File: config.mk
export PLATFORM = ihp-sg13g2
export DESIGN_NAME = hourly_chime_ctrl
export DESIGN_NICKNAME = d
export VERILOG_FILES = /design/src/rtl/hourly_chime_ctrl.sv
export SDC_FILE = /design/constraint.sdc
export NUM_CORES = 1
export LEC_CHECK = 0
export ABC_AREA = 1
export BUFFER_PORTS_ARGS = -buffer_cell sg13g2_buf_2
export CORE_MARGIN = 18
export CORE_UTILIZATION = 34
export CTS_CLUSTER_DIAMETER = 120
export CTS_CLUSTER_SIZE = 4
export DETAILED_ROUTE_END_ITERATION = 12
export PLACE_DENSITY = 0.51
export SLEW_MARGIN = 20
export SYNTH_ARGS = -nofsm -noshare
export SYNTH_HDL_FRONTEND = slang
export SYNTH_SLANG_ARGS = --single-unit
File: constraint.sdc
create_clock -name PixelClk -period 2.9 [get_ports PixelClk]
set_clock_uncertainty 0.05 [all_clocks]
set_input_delay 0.29 -clock PixelClk [delete_from_list [all_inputs] [get_ports PixelClk]]
set_output_delay 0.29 -clock PixelClk [all_outputs]
set_load 0.1 [all_outputs]
File: src/rtl/hourly_chime_ctrl.sv
// Hourly chime sequencer: steps alarm_hourly_en through 1..2N at half-second
// phases at the top of each hour (or on test request), driving the buzzer on odd steps.
module hourly_chime_ctrl #(
  parameter int unsigned HALF_SEC_CYCLES = 16_500_000,
  parameter int unsigned CNT_W           = 25
) (
  input  logic       PixelClk,
  input  logic       nRST,
  input  logic       chime_on,
  input  logic [5:0] hour_decimal,
  input  logic [5:0] minute_decimal,
  input  logic [5:0] second_decimal,
  input  logic       test_req,
  input  logic       cancel,
  output logic [5:0] alarm_hourly_en,
  output logic       buzzer,
  output logic       busy
);

  typedef enum logic {
    IDLE,
    CHIME
  } state_e;

  localparam logic [CNT_W-1:0] DIV_LAST = CNT_W'(HALF_SEC_CYCLES - 1);

  state_e           state_q, state_d;
  logic [CNT_W-1:0] div_q, div_d;
  logic [5:0]       step_q, step_d;
  logic [4:0]       n_q, n_d;
  logic             top_q, top_d;
  logic             manual_q, manual_d;
  logic             buzzer_q, buzzer_d;
  logic             auto_start, man_start;

  always_ff @(posedge PixelClk) begin
    if (!nRST) begin
      state_q  <= IDLE;
      div_q    <= '0;
      step_q   <= '0;
      n_q      <= '0;
      top_q    <= 1'b0;
      manual_q <= 1'b0;
      buzzer_q <= 1'b0;
    end else begin
      state_q  <= state_d;
      div_q    <= div_d;
      step_q   <= step_d;
      n_q      <= n_d;
      top_q    <= top_d;
      manual_q <= manual_d;
      buzzer_q <= buzzer_d;
    end
  end

  always_comb begin
    state_d  = state_q;
    div_d    = div_q;
    step_d   = step_q;
    n_d      = n_q;
    manual_d = manual_q;

    top_d      = chime_on && (minute_decimal == 6'd0) && (second_decimal == 6'd0)
                 && (hour_decimal != 6'd0);
    auto_start = top_d && !top_q;
    man_start  = test_req && (hour_decimal != 6'd0);

    unique case (state_q)
      IDLE: begin
        // Cancel beats any start; a coincident auto start marks the run as auto.
        if (!cancel && (auto_start || man_start)) begin
          state_d  = CHIME;
          n_d      = hour_decimal[4:0];
          step_d   = 6'd1;
          div_d    = '0;
          manual_d = !auto_start;
        end
      end
      CHIME: begin
        if (cancel || (!chime_on && !manual_q)) begin
          state_d = IDLE;
          step_d  = '0;
          div_d   = '0;
        end else if (div_q == DIV_LAST) begin
          div_d = '0;
          if (step_q == {n_q, 1'b0}) begin
            state_d = IDLE;
            step_d  = '0;
          end else begin
            step_d = step_q + 6'd1;
          end
        end else begin
          div_d = div_q + CNT_W'(1);
        end
      end
      default: state_d = IDLE;
    endcase

    buzzer_d = (state_d == CHIME) && step_d[0];
  end

  assign alarm_hourly_en = step_q;
  assign buzzer          = buzzer_q;
  assign busy            = (state_q == CHIME);

endmodule

==> results of run 1 <==
report_power, final:
group / internal [W] / total [W] / switching, W
Combinational: 0.0000215 / 0.0000701 / 0.0000486
Sequential: 0.000755 / 0.000760 / 0.00000415
Clock: 0.000114 / 0.000235 / 0.000121
sequential cells by signal, summed over array words and instances (netlist names):
name and flops:
busy 1, manual_q 1, buzzer 1, top_q 1, div_q 25, n_q 5
alarm_hourly_en 6
cell usage in the layout, fill, tap and decap left out, types with 2 or more instances in the layout:
master	n
dfrbpq_1	40
a21oi_1	24
nand2_1	36
buf_2	30
nand4_1	3
buf_1	8
nor3_2	2
and3_1	3
nor3_1	30
nor2_1	36
nor4_1	5
o21ai_1	10
nand3b_1	2
nor2b_1	9
nand3_1	11
inv_1	42
buf_4	9
tiehi	40
nand2_2	4
xnor2_1	4
layout make-up:
cell class / instances / share of cell area, %
inverter: 43 / 5.10
clock buffer: 9 / 2.82
tie: 40 / 6.28
timing repair buffer: 38 / 7.14
multi-input combinational: 187 / 36.3
sequential: 40 / 42.4
critical path, stage by stage (launching register included):
cell and delay, ns:
dfrbpq_1 0.20, nand2_1 0.07, nor2_1 0.11, nand2_1 0.07
inv_1 0.07, nand3_1 0.09, nor3_1 0.25, nor2_1 0.10
inv_1 0.05, nand2_2 0.11, nand2_2 0.06, buf_1 0.19
inv_2 0.09, o21ai_1 0.06, nor2_1 0.05
per-stage QoR:
step                power [W]  hold WS, ns  setup slack [ns]
finish                0.00106        0.187              1.17
detailed placement   0.000839        0.236              1.07
floorplan            0.000813        0.216              1.41
global placement     0.000839        0.229              1.10
global route          0.00111        0.176             0.927
CTS                   0.00108        0.178              1.11
how the worst max path moves through the flow:
stage / start / endpoint / slack [ns] / cells past startpoint
final: div_q[14] / div_q[17] / 1.17 / 14
after global routing: div_q[14] / div_q[17] / 0.93 / 14
after CTS: div_q[14] / div_q[17] / 1.11 / 14
after detailed placement: minute_decimal[0] / div_q[21] / 1.07 / 13
after global placement: second_decimal[1] / div_q[21] / 1.10 / 14
after floorplan: busy / div_q[22] / 1.41 / 9
cells by family after synthesis:
group                     after synthesis
buffers and inverters                  47
other                                   1
DFF                                    40
AOI/OAI and AO/OA                      36
xor gates and xnor gates                5
and+or+nand+nor                       146
per-layer routing:
layer	wire, um	share of wire, %	track usage [%]
Metal5	0	0	0
Metal4	65	0.97	0
Metal3	2880	43	7.75
Metal2	3750	56	12.6
==> implementation parameters, run 1 <==
Parameter                              Value

GRT
  Global route overflow    0
  Via count of the first global-routing pass    1905
  Largest net degree at the start of global routing    9
  Antenna violations before repair    0
  First-pass GRT wire length    11.1 mm
  Total routing usage reported by global routing    4.94%

Floorplanning
  Horiz. Die Dim    143 um
  Core Area    11300 um^2
  Well-Tap Cells    0
  # rows    28
  Initial Utilization    34.5%
  Overall die height    143 um
  Total die area    20500 um^2
  Number of top-level pins    31

Yosys
  Total of warnings raised by yosys    1
  Area share of the largest cell type after synthesis    50.1%
  Simple logic cell fraction of the synthesized area    32.4%
  Gate Count Post-Synth    275
  Post-synthesis instance area    3910 um^2
  Complex-gate fraction of the synthesized area    8.62%
  Synthesized area per cell    14.2 um^2
  Main flop type after synthesis    dfrbpq_1
  Multiplexer share of the synthesized area    0%
  Commonest cells in the synthesized netlist    42 x inv_1, 40 x dfrbpq_1, 36 x nand2_1, 36 x nor2_1, 30 x nor3_1
  Xor/xnor cell area share of the yosys netlist    1.85%
  Largest family of logic cells by synthesized area    simple AND/OR/NAND/NOR gates
  Yosys top cell by area    dfrbpq_1
  Share of synthesized area occupied by flip-flops and latches    50.1%
  Leading post-synthesis cells by cell area    dfrbpq_1 50%, nor3_1 7.0%, nand2_1 6.7%
  FF+latch count, synth    40
  Most repeated cell in the gate-level netlist after synthesis    inv_1
  Cell variety after synth    28

Routing
  First DRT Iteration DRCs    89
  First drt pass iteration count    4
  Average wire length per cell after detail routing    18.8 um
  Via count normalized by instance count    5.16
  Number of remaining DRC errors    0
  Final antenna-violating net count    0
  Post-detailed-routing wire length    6.70 mm
  Total number of vias    1842

CTS
  Clock buffer count from CTS    9
  Post_cts resized    0
  Setup Buffers After CTS    0
  Later-pin clock latency in the skew report    0.23 ns
  Number of buffers on the longest clock path    2
  Clock slew at the register clock pins of the worst setup and hold paths    0.04 ns
  Clock tree root driver cell    buf_4
  Post-cts hold buffer count    0
  Deepest level of the CTS H-tree    3
  CTS tree    built
  Number of sinks on the clock net    40

Cells and area
  Fill cell total of the finished layout    745
  Area growth syn-to-layout    18.2%
  End-of-flow core utilization    40.8%
  Design Area, Final    4620 um^2
  Seq. cell area    1960 um^2
  Area of the multi-input gates    1680 um^2
  Count of antenna diodes in the layout    0
  Share of final-layout standard cells stronger than drive strength 1    13.7%
  Number of nets in the layout    382
  Cell Count, Final, Fillers Out    357

STA
  Setup repair after global routing missed its margin    false
  Relative slew slack    87.5%
  Tcrit/Tclk final    59.7%
  Final hold violation count    0
  Max frequency    578 MHz
  Summed negative setup slack over all endpoints    0 ns
  Number of max-fanout violations in the final report    0
  Final setup violation count    0
  Worst slew pin tran    0.314 ns
  Slew Limit Fails    0
  Post-route minimum period    1.73 ns

Worst setup path
  Crit Reg-Reg Endpoint    div_q[17]
  Depth of the worst register-to-register path    14
  Maximum net fanout on the critical path    8
  Type of element launching the critical path    flop
  Kind of end point of the critical path    flop
  Required time of the critical path    2.96 ns
  Worst reg2reg startpoint    div_q[14]
  Register-to-register setup slack    1.17 ns
  Kind of critical path    flop to flop
  CP arrival    1.80 ns

Hold path
  Hold Path End    n_q[3]
  Startpoint of the worst hold path    hour_decimal[3]
  Hold Crit Class    input port to flop
  Cells on Worst Hold Path    3

Power and ir drop
  Cell area power density    230 nW/um^2
  Lkg Pwr    426 nW
  IR drop worst, VDD    2.39 mV

Status
  Result of the run    complete, no violations

Placed design
  Global placer's final weighted congestion    0.458
  Post-placement cell area    4490 um^2
  Port-buffer cells    30
  Total half-perimeter wirelength after legalization and detailed placement    5.41 mm
  Instance count after placement with tap cells included    348

Run
  Max Cap Viol    0
(Power assumes the default switching activity.)
==> run 2, diff against run 1 <==
- ABC_AREA: 1 -> 0
- clock period: 2.9 -> 1.65 ns (I/O delays scaled with it)
==> run 2 against run 1 <==
Effect of this change:
- flip-flop and latch count unchanged
- critical path depth decreased by 8
- largest cell class is now multi-input combinational cells
- synthesized cell count decreased by 8.7%
- cell area increased by 5.2%
- via count increased by 0.11%
- critical endpoint is now div_q[24]
- maximum frequency increased by 20%
- clock-buffer cell count unchanged
==> implementation parameters, run 2 <==
Parameter                              Value

STA
  Final hold violation count    0
  Final setup violation count    0
  Setup repair after global routing missed its margin    false
  Slew Limit Fails    0
  Max frequency    692 MHz
  Post-route minimum period    1.44 ns
  Summed negative setup slack over all endpoints    0 ns
  Tcrit/Tclk final    87.5%
  Worst slew pin tran    0.305 ns
  Number of max-fanout violations in the final report    0
  Relative slew slack    87.8%

Worst setup path
  Kind of critical path    flop to flop
  Maximum net fanout on the critical path    5
  Register-to-register setup slack    0.21 ns
  Crit Reg-Reg Endpoint    div_q[24]
  Required time of the critical path    1.70 ns
  Depth of the worst register-to-register path    6
  CP arrival    1.50 ns
  Type of element launching the critical path    flop
  Source of the critical timing path    div_q[2]
  Kind of end point of the critical path    flop
  Worst reg2reg startpoint    div_q[2]

Hold path
  Hold Crit Class    input port to flop
  Hold Path End    n_q[1]
  Startpoint of the worst hold path    hour_decimal[1]
  Cells on Worst Hold Path    3

Yosys
  Share of synthesized area occupied by flip-flops and latches    47.2%
  Post-synthesis instance area    4150 um^2
  Main flop type after synthesis    dfrbpq_1
  Commonest cells in the synthesized netlist    40 x dfrbpq_1, 24 x nand2_1, 24 x xor2_1, 16 x nand3_1, 16 x nor2_1
  Total of warnings raised by yosys    1
  Synthesized area per cell    16.5 um^2
  Area share of the largest cell type after synthesis    47.2%
  Gate Count Post-Synth    251
  Leading post-synthesis cells by cell area    dfrbpq_1 47%, xor2_1 8.4%, nand2_1 4.2%
  Cell variety after synth    31
  Yosys top cell by area    dfrbpq_1
  FF+latch count, synth    40
  Most repeated cell in the gate-level netlist after synthesis    dfrbpq_1

Routing
  Final antenna-violating net count    0
  Average wire length per cell after detail routing    20.7 um
  Post-detailed-routing wire length    7.03 mm
  Number of remaining DRC errors    0
  First DRT Iteration DRCs    58
  Total number of vias    1844
  Via count normalized by instance count    5.44
  First drt pass iteration count    4

CTS
  Post-cts hold buffer count    0
  Number of sinks on the clock net    40
  Number of buffers on the longest clock path    2
  Clock buffer count from CTS    9
  Deepest level of the CTS H-tree    3
  Clock slew at the register clock pins of the worst setup and hold paths    0.04 ns
  Clock tree root driver cell    buf_4
  Later-pin clock latency in the skew report    0.23 ns
  CTS tree    built

Placed design
  Total half-perimeter wirelength after legalization and detailed placement    5.51 mm
  Global placer's final weighted congestion    0.460
  Port-buffer cells    30
  Post-placement cell area    4720 um^2

GRT
  Global route overflow    0
  Largest net degree at the start of global routing    9
  Antenna violations before repair    0
  Total routing usage reported by global routing    4.80%
  Layer with the highest usage    Metal2
  Via count of the first global-routing pass    1925
  Routing usage on Metal4    0%
  Routing usage on Metal2    11.8%
  Metal3 Use GR    7.89%
  First-pass GRT wire length    11.5 mm

Power and ir drop
  Clock network power share    22.3%
  Cell area power density    385 nW/um^2
  Switching share of power    16.3%
  IR drop worst, VDD    2.11 mV
  Lkg Pwr    464 nW
  Sequential power share    71.0%
  Share of total power in combinational logic    6.7%
  Int Pwr    0.00157 W
  Switching power of the nets    0.000306 W

Floorplanning
  Total die area    21500 um^2
  Number of top-level pins    31
  Horiz. Die Dim    147 um
  Overall die height    147 um
  Core Area    12000 um^2
  Well-Tap Cells    0
  # rows    29
  Initial Utilization    34.5%

Status
  Result of the run    complete, no violations

Cells and area
  Flip-flop count of the largest register, all copies and words added    25
  Number of nets in the layout    364
  Seq. cell area    1960 um^2
  Leading cell types in the layout, fill and taps excluded    40 x dfrbpq_1, 40 x tiehi, 35 x buf_2, 24 x nand2_1, 24 x xor2_1
  Area of the multi-input gates    1990 um^2
  End-of-flow core utilization    40.4%
  Design Area, Final    4870 um^2
  Count of antenna diodes in the layout    0
  Area growth syn-to-layout    17.2%
  Share of final-layout standard cells stronger than drive strength 1    18.3%
  Fill cell total of the finished layout    769
  Register ranked first by flip-flop count    div_q

Run
  Max Cap Viol    0
## run 2: worst max-delay path by stage
stage,end,slack [ns]
after global routing,div_q[24],0.05
after global placement,div_q[5],0.15
after detailed placement,alarm_hourly_en[3],0.06
after floorplan,div_q[3],0.18
after CTS,alarm_hourly_en[3],0.05
final,div_q[24],0.21
## run 2: cells by family after synthesis
kind of cell | synth area share, %
xor gates and xnor gates | 8.74
other | 0.175
DFF | 47.2
buffers and inverters | 4.72
and+or+nand+nor | 30.9
AOI/OAI and AO/OA | 8.30
## run 2: cell type report
type / count / area share, %
Clock buffer: 9 / 2.68
Inverter: 11 / 1.23
Multi-Input combinational cell: 190 / 40.9
Sequential cell: 40 / 40.3
Tie cell: 40 / 5.97
Timing Repair Buffer: 49 / 8.95
## run 2: critical path, stage by stage (launching register included)
cell and delay [ns]:
dfrbpq_1 0.22, nand4_1 0.19, buf_1 0.13, nor3_2 0.15, nand4_1 0.30, or3_1 0.20, a21oi_1 0.08
## run 2: layer usage
| metal | share of wire (%) | routed length, um |
|---|---|---|
| Metal5 | 0 | 0 |
| Metal2 | 54 | 3820 |
| Metal3 | 44 | 3120 |
| Metal4 | 1.3 | 93 |
## run 2: timing repair
action / 4_1_cts / 5_1_grt
endpoints found under the setup margin: 0 / 16
setup buffers: 0 / 2
gates resized for setup: 0 / 0
endpoints found under the hold margin: 0 / 0
## run 2: metrics by stage
| stage | power, W | hold slack [ns] | instances | worst slack, ns |
|---|---|---|---|---|
| 6_report | 0.00187 | 0.0631 | 339 | 0.206 |
| 5_1_grt | 0.00194 | 0.0510 | 339 | 0.0504 |
| 4_1_cts | 0.00189 | 0.0493 | 337 | 0.0461 |
| 3_5_place_dp | 0.00147 | 0.247 | 328 | 0.0582 |
| 3_3_place_gp | 0.00147 | 0.240 | 328 | 0.147 |
| 2_1_floorplan | 0.00143 | 0.202 | 290 | 0.179 |
## run 2: power by group through the flow
stage | Combinational, W | Sequential (W) | Clock [W]
after floorplan | 0.0000748 | 0.00136 | 0
after global placement | 0.000123 | 0.00135 | 0
after detailed placement | 0.000124 | 0.00135 | 0
after CTS | 0.000124 | 0.00133 | 0.000439
after global routing | 0.000141 | 0.00133 | 0.000469
final | 0.000125 | 0.00133 | 0.000419
==> run 3, diff against run 2 <==
- PLACE_DENSITY: 0.51 -> 0.53
- clock period: 1.65 -> 1.2 ns (I/O delays scaled with it)
==> run 3 against run 2 <==
Effect of this change:
- critical path depth increased by 1
- the flow now finishes with violations (setup timing)
- hold slack got worse by 0.046 ns
- critical endpoint is now div_q[20]
- clock power increased by 56%
- critical path type unchanged
- flip-flop and latch count unchanged
- cell area increased by 16%
- clock-buffer cell count increased by 7
- setup slack got worse by 0.30 ns
==> implementation parameters, run 3 (same netlist as run 2, synthesis figures left out) <==
Parameter                              Value

Floorplanning
  Core Area    12000 um^2
  Well-Tap Cells    0
  Horiz. Die Dim    147 um
  # rows    29
  Number of top-level pins    31
  Total die area    21500 um^2
  Initial Utilization    34.5%
  Overall die height    147 um

Power and ir drop
  Int Pwr    0.00227 W
  IR drop worst, VDD    9.18 mV
  Sequential power share    67.5%
  Lkg Pwr    422 nW
  Switching power of the nets    0.000446 W
  Clock network power share    24.1%
  Switching share of power    16.4%
  Share of total power in combinational logic    8.4%
  Cell area power density    479 nW/um^2

Routing
  Number of remaining DRC errors    0
  Routed length on Metal3    3.06 mm
  Average wire length per cell after detail routing    18.4 um
  Via count normalized by instance count    5.03
  Post-detailed-routing wire length    7.55 mm
  Detailed-routed wire length on Metal4    109 um
  DRT Metal2 WL    4.38 mm
  First drt pass iteration count    4
  Top routing layer in use    Metal5
  First DRT Iteration DRCs    78
  Final antenna-violating net count    0
  Total number of vias    2067

Worst setup path
  Kind of end point of the critical path    flop
  Kind of cell adding the most delay to the critical path    simple AND/OR/NAND/NOR gates
  Master of the slowest instance on the critical path    dfrbpq_2
  Delay contributed by the slowest stage of the critical path    0.19 ns
  CP arrival    1.35 ns
  Kind of critical path    flop to flop
  Required time of the critical path    1.26 ns
  Most used cell along the critical path    nand4_1
  Cell-by-cell trace of the critical path    nand4_1 > buf_4 > nor3_2 > and2_2 > nand4_1 > xor2_1 > nor2_2
  Type of element launching the critical path    flop
  Maximum net fanout on the critical path    4
  CP bufs+invs    1

Placed design
  Worst slack at placement    -0.191 ns
  Post-placement cell area    5150 um^2
  Global placer's final weighted congestion    0.447
  Instance count after placement with tap cells included    377
  Total half-perimeter wirelength after legalization and detailed placement    5.84 mm
  Port-buffer cells    30

GRT
  Largest net degree at the start of global routing    9
  First-pass GRT wire length    12.3 mm
  Total routing usage reported by global routing    5.02%
  Global route overflow    0
  Antenna violations before repair    0
  Via count of the first global-routing pass    2102

Cells and area
  Number of nets in the layout    429
  Seq. cell area    1980 um^2
  Register ranked first by flip-flop count    div_q
  Area growth syn-to-layout    36.5%
  Flip-flop count of the largest register, all copies and words added    25
  Area of the multi-input gates    2060 um^2
  Share of final-layout standard cells stronger than drive strength 1    26.0%
  Fill cell total of the finished layout    738
  Count of antenna diodes in the layout    0
  Design Area, Final    5670 um^2
  Leading cell types in the layout, fill and taps excluded    66 x buf_1, 40 x tiehi, 39 x buf_2, 28 x dfrbpq_1
  Leading cell type in the layout, fill and taps excluded    buf_1
  Cell Count, Final, Fillers Out    411

STA
  Final hold violation count    0
  Summed negative setup slack over all endpoints    -1.56 ns
  Post-route minimum period    1.29 ns
  Slew Limit Fails    0
  Relative slew slack    89.3%
  Tcrit/Tclk final    108%
  Setup repair after global routing missed its margin    true
  Slack of the critical path    -0.0906 ns
  Worst slew pin tran    0.268 ns
  Final setup violation count    25
  Hold WS    0.0169 ns
  Max frequency    775 MHz
  Number of max-fanout violations in the final report    0

CTS
  Later-pin clock latency in the skew report    0.23 ns
  Clock buffer count from CTS    9
  Clock tree root driver cell    buf_4
  Number of buffers on the longest clock path    2
  Clock slew at the register clock pins of the worst setup and hold paths    0.04 ns
  CTS tree    built
  Post-cts hold buffer count    0
  Number of sinks on the clock net    40
  Deepest level of the CTS H-tree    3

Status
  Failing checks    setup timing
  Result of the run    finished, violations left

Run
  Max Cap Viol    0

Hold path
  Hold Crit Class    input port to flop
==> run 3: cell types whose count changed in the layout (fill, tap and decap cells not counted), moves of 3 or more <==
cell	change
and2_1	-3
buf_4	+7
buf_2	+4
buf_1	+53
dfrbpq_2	+12
and2_2	+3
dfrbpq_1	-12
buf_8	+8
a21oi_2	+8
a21oi_1	-8
==> run 3: per-stage QoR <==
step                      power, W  util, %
final                      0.00271     47.0
after global routing       0.00282     47.0
after CTS                  0.00271     45.0
after detailed placement   0.00204     42.7
after global placement     0.00204     42.7
after floorplan            0.00197        -
==> run 3: what timing repair did <==
item	in CTS	in global routing
endpoints found under the setup margin	33	37
pin swaps	23	26
gates resized for setup	9	27
setup buffers	6	15
endpoints found under the hold margin	0	0
==> run 3: power groups by stage <==
stage          Sequential, W  Combinational, W  Clock [W]
2_1_floorplan        0.00187          0.000104          0
3_3_place_gp         0.00185          0.000185          0
3_5_place_dp         0.00185          0.000186          0
4_1_cts              0.00183          0.000197   0.000685
5_1_grt              0.00183          0.000248   0.000742
6_report             0.00183          0.000227   0.000655
==> run 3: worst reg2reg max path, delay by kind of cell (launching register included) <==
family	cells	stage delay [ns]
buffers and inverters	1	0.13
flip-flops	1	0.19
AND/OR/NAND/NOR	5	0.67
XOR/XNOR	1	0.13
==> run 3: path summary, 6_finish.rpt <==
kind | from | endpoint | slack, ns | depth (start not counted)
setup reg to reg | div_q[0] | div_q[20] | -0.09 | 7
hold / removal | hour_decimal[2] | n_q[2] | 0.02 | 3
setup / recovery | div_q[0] | div_q[20] | -0.09 | 7
hold reg to reg | manual_q | manual_q | 0.26 | 2
==> run 3: area by class of cell <==
cell class                      count  share of cell area (%)
Inverter                           11                    1.06
Timing Repair Buffer              114                    19.3
Sequential cell                    40                    35.0
Clock buffer                       16                    3.20
Multi-Input combinational cell    190                    36.3
Tie cell                           40                    5.12
==> run 3: metal layers <==
| layer | GRT usage, % | up-vias |
|---|---|---|
| Metal5 | 0 | - |
| Metal4 | 0 | 2 |
| Metal3 | 7.46 | 22 |
| Metal2 | 13.4 | 863 |
| Metal1 | - | 1180 |
